## src/rtl/pipe_ifid_queue.sv

```systemverilog
// pipe_ifid_queue: DEPTH-entry in-order IF/ID instruction queue with flush-to-NOP.
// Build option IFID_FULL_PASS_EN lets a full queue accept a push in a cycle that also pops.
module pipe_ifid_queue #(
  parameter int unsigned        INSTR_W   = 16,
  parameter int unsigned        PC_W      = 16,
  parameter int unsigned        DEPTH     = 2,
  parameter logic [INSTR_W-1:0] NOP_INSTR = 16'hC000
) (
  input  logic                       clk_i,
  input  logic                       rst_n,
  input  logic                       valid_i,
  input  logic [INSTR_W-1:0]         instr_i,
  input  logic [PC_W-1:0]            pc_i,
  input  logic                       stall_i,
  input  logic                       flush_i,
  output logic                       full_o,
  output logic                       valid_o,
  output logic [INSTR_W-1:0]         instr_o,
  output logic [PC_W-1:0]            pc_o,
  output logic [$clog2(DEPTH+1)-1:0] count_o
);

  localparam int unsigned CW = $clog2(DEPTH + 1);
  localparam int unsigned PW = $clog2(DEPTH);
  localparam int unsigned EW = INSTR_W + PC_W;
  localparam logic [CW-1:0] FULL_CNT = CW'(DEPTH);
  localparam logic [PW-1:0] LAST_IDX = PW'(DEPTH - 1);

  logic [EW-1:0] mem [DEPTH];
  logic [PW-1:0] rd_ptr;
  logic [PW-1:0] wr_ptr;
  logic [PW-1:0] rd_next;
  logic [PW-1:0] wr_next;
  logic [CW-1:0] count;
  logic [EW-1:0] head;
  logic          at_cap;
  logic          push;
  logic          pop;

  // Pointers wrap explicitly so non-power-of-two depths never skip an entry.
  always_comb begin
    rd_next = (rd_ptr == LAST_IDX) ? '0 : rd_ptr + 1'b1;
    wr_next = (wr_ptr == LAST_IDX) ? '0 : wr_ptr + 1'b1;
  end

  assign at_cap  = (count == FULL_CNT);
  assign valid_o = (count != '0);
  assign pop     = valid_o && !stall_i && !flush_i;

`ifdef IFID_FULL_PASS_EN
  assign full_o = at_cap && !pop;
`else
  assign full_o = at_cap;
`endif

  assign push    = valid_i && !full_o && !flush_i;
  assign head    = mem[rd_ptr];
  assign instr_o = valid_o ? head[EW-1:PC_W] : NOP_INSTR;
  assign pc_o    = valid_o ? head[PC_W-1:0]  : '0;
  assign count_o = count;

  always_ff @(posedge clk_i or negedge rst_n) begin
    if (!rst_n) begin
      rd_ptr <= '0;
      wr_ptr <= '0;
      count  <= '0;
      for (int unsigned i = 0; i < DEPTH; i++) begin
        mem[i] <= '0;
      end
    end else if (flush_i) begin
      // Array contents are left stale; count=0 already hides them.
      rd_ptr <= '0;
      wr_ptr <= '0;
      count  <= '0;
    end else begin
      if (push) begin
        mem[wr_ptr] <= {instr_i, pc_i};
        wr_ptr      <= wr_next;
      end
      if (pop) begin
        rd_ptr <= rd_next;
      end
      if (push && !pop) begin
        count <= count + 1'b1;
      end else if (pop && !push) begin
        count <= count - 1'b1;
      end
    end
  end

endmodule

```

## config.mk

```make
export PLATFORM = asap7
export DESIGN_NAME = pipe_ifid_queue
export DESIGN_NICKNAME = d
export VERILOG_FILES = /design/src/rtl/pipe_ifid_queue.sv
export SDC_FILE = /design/constraint.sdc
export NUM_CORES = 1
export LEC_CHECK = 0
export ABC_CLOCK_PERIOD_IN_PS = 500
export BUFFER_PORTS_ARGS = -buffer_cell BUFx2_ASAP7_75t_R
export CELL_PAD_IN_SITES_DETAIL_PLACEMENT = 0
export CELL_PAD_IN_SITES_GLOBAL_PLACEMENT = 1
export CORE_MARGIN = 2
export CORE_UTILIZATION = 45
export CORNER = WC
export CTS_CLUSTER_SIZE = 16
export DETAILED_ROUTE_END_ITERATION = 10
export PLACE_DENSITY_LB_ADDON = 0.1
export SLEW_MARGIN = 20
export SYNTH_ARGS = -nofsm -noshare
export SYNTH_HDL_FRONTEND = slang
export SYNTH_SLANG_ARGS = --single-unit
```

## constraint.sdc

```tcl
# times in ps, capacitances in fF
create_clock -name clk_i -period 500 [get_ports clk_i]
set_clock_uncertainty 20 [all_clocks]
set_input_delay 50 -clock clk_i [delete_from_list [all_inputs] [get_ports clk_i]]
set_output_delay 50 -clock clk_i [all_outputs]
set_load 1 [all_outputs]
```

Word level (Yosys, flattened, before mapping)
Cells that the tools add are included.
{"block": "word_totals", "regBits": 68, "input_bits": 37, "wordCells": 50, "output_inout_bits": 36}
{"block": "classes", "bitwise_logic": 3, "n_reduce_logical": 17, "n_lt_le_gt_ge": 3, "n_eq_ne": 1, "muxes": 17, "n_addsub": 4}
{"cell": "2-to-1 mux 32 bit", "n": 4}
{"cell": "bitwise mux 64 bit", "n": 1}
{"cell": "demux 32 bit (select 1 bit)", "n": 1}
{"cell": "2-to-1 mux 16 bit", "n": 2}
{"cell": "logical AND 1 bit", "n": 7}
{"cell": "2-to-1 mux 1 bit", "n": 6}
{"cell": "2-to-1 mux 2 bit", "n": 3}
{"cell": "nonzero test 2 bit", "n": 3}
{"cell": "zero test 1 bit", "n": 5}
{"cell": "greater-or-equal comparator 2 bit (second input constant)", "n": 2}
{"cell": "NOT 1 -> 2 bit", "n": 2}
{"cell": "nonzero test 3 bit", "n": 1}
{"cell": "adder 1 bit (second input constant)", "n": 2}
{"cell": "adder 2 x 1 -> 2 bit (second input constant)", "n": 1}
{"cell": "equality test 2 bit (second input constant)", "n": 1}
{"cell": "less-than comparator 2 x 1 -> 1 bit (second input constant)", "n": 1}
{"cell": "AND reduction 2 bit", "n": 1}
{"cell": "subtractor 2 x 1 -> 2 bit (second input constant)", "n": 1}
{"cell": "NOT 1 bit", "n": 1}

Logic depth before layout (Yosys ltp)
Gate-level depths: netlist (run 1).
{"block": "depth", "word_depth": 9, "mapped_depth": 6, "ltp_nobuf": 4}

Worst setup path before layout (run 1)
OpenSTA, ideal clock, no wires.
{"block": "synth_path", "path_type": "reg-to-output", "start": "register rd_ptr", "end": "output instr_o[0]", "slack_ps": 125.4, "n_path_buf": 3, "t_arrival_ps": 304.6, "required_ps": 430.0, "path_stages_with_launch": 6, "cell_sequence": "DFFASRHQNx1 BUFx2 BUFx2 NAND2x1 OA211x2 BUFx2"}
{"block": "synth_via", "elab_chain_cells": 5}
{"element": "start: declaration", "line_no": "30", "rtl": "logic [PW-1:0] rd_ptr;"}
{"element": "start signal: assignment", "line_no": "81", "rtl": "rd_ptr <= rd_next;"}
{"element": "NOT 1 -> 2 bit (implied by the code)", "line_no": "57", "rtl": "assign head = mem[rd_ptr];"}
{"element": "2-to-1 mux 32 bit (implied by the code) (3 in a row)", "line_no": "57"}
{"element": "2-to-1 mux 16 bit", "line_no": "58", "rtl": "assign instr_o = valid_o ? head[EW-1:PC_W] : NOP_INSTR;"}
{"element": "end: declaration", "line_no": "18", "rtl": "output logic [INSTR_W-1:0] instr_o,"}
Every way passes these cells. The select of a mux whose other input is x is not followed.

Worst setup path after layout (run 1)
{"block": "layout_path", "start": "register rd_ptr", "end": "output instr_o[15]"}
Same word-level chain as after synthesis.

==> run metrics, run 1 <==
status=finished, final reports clean; overall power=328 uW; XOR/XNOR share of the synthesized area=0%; vias in the first global route=3,641; HP Class=in -> reg; M2 wire length=438 um; Simple-Gate Fraction of Synth Area=17.5%; placer congestion estimate=0.530; cells after synthesis=414; register bit total from synthesis=68; Adder-Cell Fraction of Synth Area=0%; Slowest-stage cell, CP=DFFASRHQNx1; Period minus WS final=477 ps; first-pass GRT wire length=1.84 mm; via count=4,017; Post-Synthesis Cell Area=54.8 sq um; GRT Total Usage=6.28%; Routed WL=1.18 mm; dpl hpwl=750 um; Req. time, crit path=430 ps; grt total ovfl=0; r2r setup slk=61 ps; worst r2r src=count_o[0]; Synth cell types=18; Remaining DRCs=0; most frequent cells in the layout=BUFx2, INVx1, AND3x1, DFFASRHQNx1, TIEHIx1; combinational family with the most area after synthesis=compound AO/OA/AOI/OAI gates; Final Hold Vio Count=0; endpoints failing setup=0; CTS tree=done; CP startpoint kind=register; Critical Path End Type=output pin; multi-input logic area=20.8 sq um; Synth warnings=1; Die Span Y=15.0 um; RSZ-0062 raised after global routing=no; die footprint=226 sq um; Critical Path AT=407 ps; Routed Antenna Nets=0; share of cells above drive strength 1=42.6%; DIE WIDTH=15.0 um; post-CTS setup buffers=0; largest net degree at the start of global routing=37; Setup TNS Final=0 ps; Slew Limit Fails=0; cts bufs inserted=9; flip-flop and latch area=25.8 sq um; LEAKAGE=0.641 uW; max_slew headroom=37.8%; H-tree levels=3; syn_area_per_cell=0.132 sq um; buffers plus inverters on the worst setup path=2; worst slew pin tran=199 ps; max_cap viols=0; fin crit share=95.4%; Routed WL per cell=1.87 um; CP top delay family=buffers and inverters; Power Density=5010 mW/mm^2; clk slew on worst S/H paths=31 ps; ant diodes=0; Fmax=2.10 GHz; Crit path largest cell delay=96 ps; leading cell type in the layout, fill and taps excluded=BUFx2; compound-gate portion of the synthesized area=20.5%; CP Class=reg -> out; Critical Path, Cell by Cell=BUFx3, AND2x2, AO21x1, NAND2x1, BUFx2; Root Driver=BUFx4; Worst Path Max Fanout=29; CTS Sinks=68; filler cell count=712; Core Box Area=118 sq um; port bufs=72; Hold Crit Start=flush_i; Rows=40; VDD IR-drop max=0.00262 V; Iteration-0 DRC Markers=50; Initial Utilization=46.3%; routed wl M3=595 um; Synth-to-Final Area Change=19.4%; Initial DRT Pass Iterations=3; post-DR vias/cell=6.36; sequential area share after synthesis=47.0%; worst setup path startpoint=rd_ptr; nets=588; Clock Latency Late Sink=88 ps; Core Util, Final=55.3%; WL M4=96 um; Ports=73; maximum buffer depth of the clock tree=2
-- report_power, final --
part           internal (uW)  total (uW)  switching, uW
combinational           55.8         105           48.4
sequential               139         151           12.5
clock                   33.6        72.3           38.7
-- worst min-delay path, delay by kind of cell --
kind / cells / cell delay (ps)
AND/OR/NAND/NOR: 1 / 28
buffers and inverters: 3 / 61
-- per-layer routing --
metal / share of wire, % / GRT usage (%) / up-vias
M7: 0 / 0 / -
M6: 0 / 0 / 0
M5: 4.5 / 2.66 / 0
M4: 8.1 / 2.05 / 52
M3: 50 / 12.9 / 218
M2: 37 / 13.0 / 2224
M1: - / - / 1523
-- timing repair --
action	CTS	global route
setup endpoints to repair	0	20
hold buffers	36	1
endpoints found under the hold margin	104	1
resized for setup	0	2
-- flip-flops by register name, indices dropped and copies added, names as in the netlist --
register  count
count_o       2
mem          64
wr_ptr        1
rd_ptr        1
-- layout make-up --
| class | instances | area share (%) |
|---|---|---|
| tap | 80 | 3.57 |
| tie | 68 | 4.55 |
| clock buffer | 12 | 1.89 |
| multi-input combinational | 214 | 31.8 |
| sequential | 68 | 39.4 |
| timing repair buffer | 119 | 14.0 |
| inverter | 71 | 4.81 |
-- metrics by stage --
stage | cell area [sq um] | hold slack, ps | cells | worst slack, ps
6_report | 65.4 | 5.06 | 632 | 23.1
5_1_grt | 65.4 | 2.05 | 632 | 3.84
4_1_cts | 64.9 | 0.645 | 629 | 11.7
3_5_place_dp | 61.1 | 68.0 | 581 | 69.3
3_3_place_gp | 61.1 | 67.5 | 581 | 75.3
2_1_floorplan | 57.7 | 1.75 | 481 | 125
-- cells by family after synthesis --
family                 count (synthesis)
buffers and inverters                131
DFF                                   68
AOI/OAI and AO/OA                    106
and+or+nand+nor                      108
other                                  1
-- worst paths after layout --
| path | cells after the start | endpoint |
|---|---|---|
| setup / recovery | 5 | instr_o[15] |
| hold / removal | 4 | wr_ptr |
| setup reg to reg | 5 | mem[35] |
| hold reg to reg | 2 | mem[10] |
| max in group asynchronous | 6 | mem[62] |
| min in group asynchronous | 4 | mem[18] |
-- synth_stat cells --
cell type / number / area (sq um)
AND2x2: 3 / 0.262
AND3x1: 68 / 5.95
AO21x1: 7 / 0.612
AO21x2: 60 / 6.12
AOI21x1: 1 / 0.117
BUFx2: 49 / 3.57
BUFx4f: 4 / 0.467
BUFx6f: 7 / 1.02
DFFASRHQNx1: 68 / 25.8
INVx1: 70 / 3.06
INVx3: 1 / 0.0729
NAND2x1: 34 / 2.97
NAND2x2: 2 / 0.292
OA211x2: 33 / 3.85
OA21x2: 4 / 0.408
OAI21x1: 1 / 0.117
OR3x1: 1 / 0.0875
TIEHIx1: 1 / 0.0437
No activity file was read; power rests on OpenSTA's default activity.
==> run 2, diff against run 1 <==
- CORE_ASPECT_RATIO: unset -> 0.5
- CTS_BUF_LIST: unset -> BUFx16f_ASAP7_75t_R
==> run metrics, run 2 (synthesis gave the netlist of run 1 again) <==
status=finished, final reports clean (unchanged); cts repair resizes=0 (unchanged); Remaining DRCs=0 (unchanged); vias in the first global route=3,566 (was 3,641); worst setup path startpoint=rd_ptr (unchanged); Psw=117 uW (was 99.5 uW); Slew Limit Fails=0 (unchanged); leading cell type in the layout, fill and taps excluded=BUFx2 (unchanged); most common cell type on the critical path=BUFx2; Slowest-stage cell, CP=DFFASRHQNx1 (unchanged); ant diodes=0 (unchanged); placed inst area=60.9 sq um (was 61.1 sq um); Worst Path Max Fanout=22 (was 29); RSZ-0062 raised after global routing=no (unchanged); Routed WL=1.20 mm (was 1.18 mm); CP startpoint kind=register (unchanged); DIE WIDTH=19.6 um (was 15.0 um); Critical Path AT=396 ps (was 407 ps); R2R Path End=mem[9] (was mem[35]); CTS tree=done (unchanged); Crit path largest cell delay=106 ps (was 96 ps); overall power=409 uW (was 328 uW); port bufs=72 (unchanged); Int Pwr=292 uW (was 228 uW); fin crit share=93.2% (was 95.4%); post-route design area=64.2 sq um (was 65.4 sq um); CP top delay family=buffers and inverters (unchanged); Top reg by flops=mem (unchanged); clock network power share=38.1% (was 22.0%); Core Util, Final=54.6% (was 55.3%); cts bufs inserted=9 (unchanged); Initial Utilization=46.6% (was 46.3%); max reg flops=64 (unchanged); r2r worst-path depth=5 (unchanged); worst slew pin tran=212 ps (was 199 ps); register share of total power=37.4% (was 46.1%); Root Driver=BUFx16f (was BUFx4); Iteration-0 DRC Markers=111 (was 50); clk slew on worst S/H paths=14 ps (was 31 ps); first-pass GRT wire length=1.87 mm (was 1.84 mm); Routed WL per cell=2.06 um (was 1.87 um); via count=3,875 (was 4,017); Critical Path End Type=output pin (unchanged); hold_buf cts=0 (was 36); WP depth=4 (was 5); grt total ovfl=0 (unchanged); max_slew headroom=33.7% (was 37.8%); r2r setup slk=47 ps (was 61 ps); maximum buffer depth of the clock tree=2 (unchanged); max_cap viols=0 (unchanged); Core Box Area=118 sq um (about the same); nets=556 (was 588); Setup TNS Final=0 ps (unchanged); Final Hold Vio Count=0 (unchanged); Period minus WS final=466 ps (was 477 ps); Clock Latency Late Sink=64 ps (was 88 ps); buffers plus inverters on the worst setup path=2 (unchanged); CP Class=reg -> out (unchanged); most frequent cells in the layout=BUFx2, INVx1, AND3x1, DFFASRHQNx1, TIEHIx1 (unchanged); post-CTS setup buffers=0 (unchanged); Initial DRT Pass Iterations=4 (was 3); GRT Total Usage=6.40% (was 6.28%); Die Span Y=11.8 um (was 15.0 um); placer congestion estimate=0.559 (was 0.530); Rows=28 (was 40); Fmax=2.15 GHz (was 2.10 GHz); LEAKAGE=0.654 uW (was 0.641 uW); Ports=73 (unchanged); die footprint=231 sq um (was 226 sq um); VDD IR-drop max=0.00245 V (was 0.00262 V); Critical Path, Cell by Cell=BUFx2, NAND2x1, OA211x2, BUFx2 (was BUFx3, AND2x2, AO21x1, NAND2x1, BUFx2); HP Class=in -> async (was in -> reg); endpoints failing setup=0 (unchanged); H-tree levels=3 (unchanged); worst setup margin=34.2 ps (was 23.1 ps); worst r2r src=count_o[0] (unchanged); post-DR vias/cell=6.68 (was 6.36); switch share=28.5% (was 30.3%); largest net degree at the start of global routing=45 (was 37); Routed Antenna Nets=0 (unchanged); Synth-to-Final Area Change=17.1% (was 19.4%); share of cells above drive strength 1=39.1% (was 42.6%); Gate power share=24.5% (was 31.9%); dpl ws=53.0 ps (was 69.3 ps); CTS Sinks=68 (unchanged); Power Density=6380 mW/mm^2 (was 5010 mW/mm^2); Req. time, crit path=430 ps (about the same); dpl hpwl=808 um (was 750 um)
[run 2: stage by stage]
stage / hold slack (ps) / cells
3_3_place_gp: 75.5 / 564
5_1_grt: 8.11 / 580
6_report: 3.41 / 580
3_5_place_dp: 75.9 / 564
2_1_floorplan: 1.75 / 481
4_1_cts: 5.24 / 580
[run 2: how the worst max path moves through the flow]
| stage | slack [ps] | to |
|---|---|---|
| after global routing | 11 | pc_o[7] |
| after floorplan | 125 | instr_o[0] |
| after CTS | 32 | pc_o[2] |
| after global placement | 59 | mem[9] |
| after detailed placement | 53 | mem[42] |
| final | 34 | pc_o[2] |
[run 2: power by group through the flow]
stage / Sequential [uW] / Combinational (uW) / Clock (uW)
2_1_floorplan: 152 / 86.3 / 0
6_report: 153 / 100 / 156
4_1_cts: 153 / 101 / 157
3_3_place_gp: 154 / 101 / 0
5_1_grt: 154 / 107 / 161
3_5_place_dp: 154 / 101 / 0
[run 2: layer usage]
layer | vias to the layer above | wire length (um) | track usage [%]
M1 | 1463 | - | -
M2 | 2140 | 482 | 15.1
M3 | 227 | 515 | 11.2
M4 | 45 | 141 | 3.06
M5 | 0 | 57 | 2.18
M6 | 0 | 0 | 0
M7 | - | 0 | 0
[run 2: cell type report]
cell class	count	area, sq um
fill	692	53.4
tap	56	1.63
inverter	71	3.15
tie	68	2.97
clock buffer	9	2.89
sequential	68	25.8
clock inverter	7	0.437
timing repair buffer	87	6.53
multi-input combinational	214	20.8
==> run 3, diff against run 2 <==
- CORE_ASPECT_RATIO: 0.5 -> unset
==> run metrics, run 3 (synthesis gave the netlist of run 1 again) <==
Critical Path, Cell by Cell=NAND2x1, BUFx3, OA211x2, BUFx2 (was BUFx2, NAND2x1, OA211x2, BUFx2); Routed WL=1.17 mm (was 1.20 mm); via count=3,834 (was 3,875); Req. time, crit path=430 ps (about the same); most frequent cells in the layout=BUFx2, INVx1, AND3x1, DFFASRHQNx1, TIEHIx1 (unchanged); DP Cell Count=581 (was 564); Routed WL per cell=1.97 um (was 2.06 um); GRT Total Usage=6.20% (was 6.40%); Top reg by flops=mem (unchanged); max_slew headroom=37.2% (was 33.7%); worst slew pin tran=201 ps (was 212 ps); Critical Path AT=382 ps (was 396 ps); first-pass GRT wire length=1.81 mm (was 1.87 mm); maximum buffer depth of the clock tree=2 (unchanged); Critical Path End Type=output pin (unchanged); worst r2r src=count_o[0] (unchanged); nets=550 (was 556); hold_buf cts=1 (was 0); Rows=40 (was 28); VDD IR-drop max=0.00313 V (was 0.00245 V); max_cap viols=0 (unchanged); grt total ovfl=0 (unchanged); Clock Latency Late Sink=64 ps (about the same); post-CTS setup buffers=0 (unchanged); Initial DRT Pass Iterations=4 (unchanged); die footprint=226 sq um (was 231 sq um); CP top delay family=flip-flops (was buffers and inverters); M2 wire length=437 um (was 482 um); Routed Antenna Nets=0 (unchanged); post-route design area=64.2 sq um (about the same); Remaining DRCs=0 (unchanged); filler cell count=721 (was 692); LEAKAGE=0.643 uW (was 0.654 uW); placer congestion estimate=0.530 (was 0.559); max reg flops=64 (unchanged); post-DR vias/cell=6.45 (was 6.68); leading cell type in the layout, fill and taps excluded=BUFx2 (unchanged); Synth-to-Final Area Change=17.1% (about the same); CTS Sinks=68 (unchanged); Setup TNS Final=0 ps (unchanged); clk slew on worst S/H paths=14 ps (about the same); vias in the first global route=3,503 (was 3,566); WP depth=4 (unchanged); WL M4=98 um (was 141 um); fin crit share=90.5% (was 93.2%); final cell count without fillers=594 (was 580); Initial Utilization=46.3% (was 46.6%); cts repair resizes=0 (unchanged); worst setup path startpoint=count_o[0] (was rd_ptr); CP Class=reg -> out (unchanged); port bufs=72 (unchanged); RSZ-0062 raised after global routing=no (unchanged); HP Class=in -> reg (was in -> async); status=finished, final reports clean (unchanged); H-tree levels=3 (unchanged); ant diodes=0 (unchanged); r2r setup slk=62 ps (was 47 ps); CP startpoint kind=register (unchanged); largest net degree at the start of global routing=38 (was 45); cts bufs inserted=9 (unchanged); Core Box Area=118 sq um (about the same); Slew Limit Fails=0 (unchanged); worst setup margin=47.6 ps (was 34.2 ps); dpl ws=69.3 ps (was 53.0 ps); Die Span Y=15.0 um (was 11.8 um); r2r worst-path depth=5 (unchanged); share of cells above drive strength 1=37.9% (was 39.1%); Slowest-stage cell, CP=DFFASRHQNx1 (unchanged); Crit path largest cell delay=113 ps (was 106 ps); Root Driver=BUFx16f (unchanged); placed inst area=61.1 sq um (was 60.9 sq um); Ports=73 (unchanged); Iteration-0 DRC Markers=84 (was 111); Worst Path Max Fanout=35 (was 22); DIE WIDTH=15.0 um (was 19.6 um); routed wl M3=584 um (was 515 um); Fmax=2.21 GHz (was 2.15 GHz); endpoints failing setup=0 (unchanged); dpl hpwl=750 um (was 808 um); CP endpoint=pc_o[11] (was pc_o[2]); Final Hold Vio Count=0 (unchanged); R2R Path End=mem[35] (was mem[9]); buffers plus inverters on the worst setup path=2 (unchanged); CTS tree=done (unchanged); Power Density=6230 mW/mm^2 (was 6380 mW/mm^2); Period minus WS final=452 ps (was 466 ps)
## run 3: cell types whose count changed in the layout (fill, tap and decap cells not counted), sizes merged
cell and change:
BUF -6, INV -4
## run 3: layout make-up
class | count | area [sq um] | share of cell area (%)
clock buffers | 9 | 2.89 | 4.50
well taps | 80 | 2.33 | 3.64
flip-flops and latches | 68 | 25.8 | 40.2
inverters | 71 | 3.15 | 4.91
clock inverters | 3 | 0.146 | 0.227
multi-input cells | 214 | 20.8 | 32.4
tie cells | 68 | 2.97 | 4.64
repair buffers | 81 | 6.11 | 9.52
## run 3: metal layers
metal,global-route usage (%),vias up,share of wire [%]
M7,0,-,0
M6,0,0,0
M5,2.33,0,4.2
M4,2.41,51,8.4
M3,12.7,189,50
M2,12.8,2147,37
M1,-,1447,-
## run 3: worst min-delay path by stage
stage	startpoint	to	slack [ps]	depth (start not counted)
2_1_floorplan	rst_n	count_o[0]	2	0
3_3_place_gp	rst_n	mem[18]	68	1
3_5_place_dp	rst_n	mem[18]	68	1
4_1_cts	flush_i	wr_ptr	12	3
5_1_grt	flush_i	wr_ptr	14	3
6_report	flush_i	wr_ptr	12	3
## run 3: worst reg2reg max path: stages (launching register included)
cell	delay [ps]
DFFASRHQNx1	113
INVx3	28
OA211x2	62
BUFx2	94
AND3x1	61
AO21x2	26
## run 3: where the power goes
part | total, uW | internal [uW] | switching (uW)
registers | 152 | 140 | 12.4
clock network | 147 | 97.0 | 50.2
logic | 100 | 52.3 | 47.5
## run 3: stage by stage
| step | util (%) | total power [uW] | hold slack (ps) |
|---|---|---|---|
| 6_report | 54.2 | 400 | 12.5 |
| 5_1_grt | 54.2 | 414 | 14.0 |
| 3_5_place_dp | 51.6 | 254 | 68.0 |
| 2_1_floorplan | - | 239 | 1.75 |
| 4_1_cts | 54.2 | 402 | 11.9 |
| 3_3_place_gp | 51.6 | 253 | 67.5 |
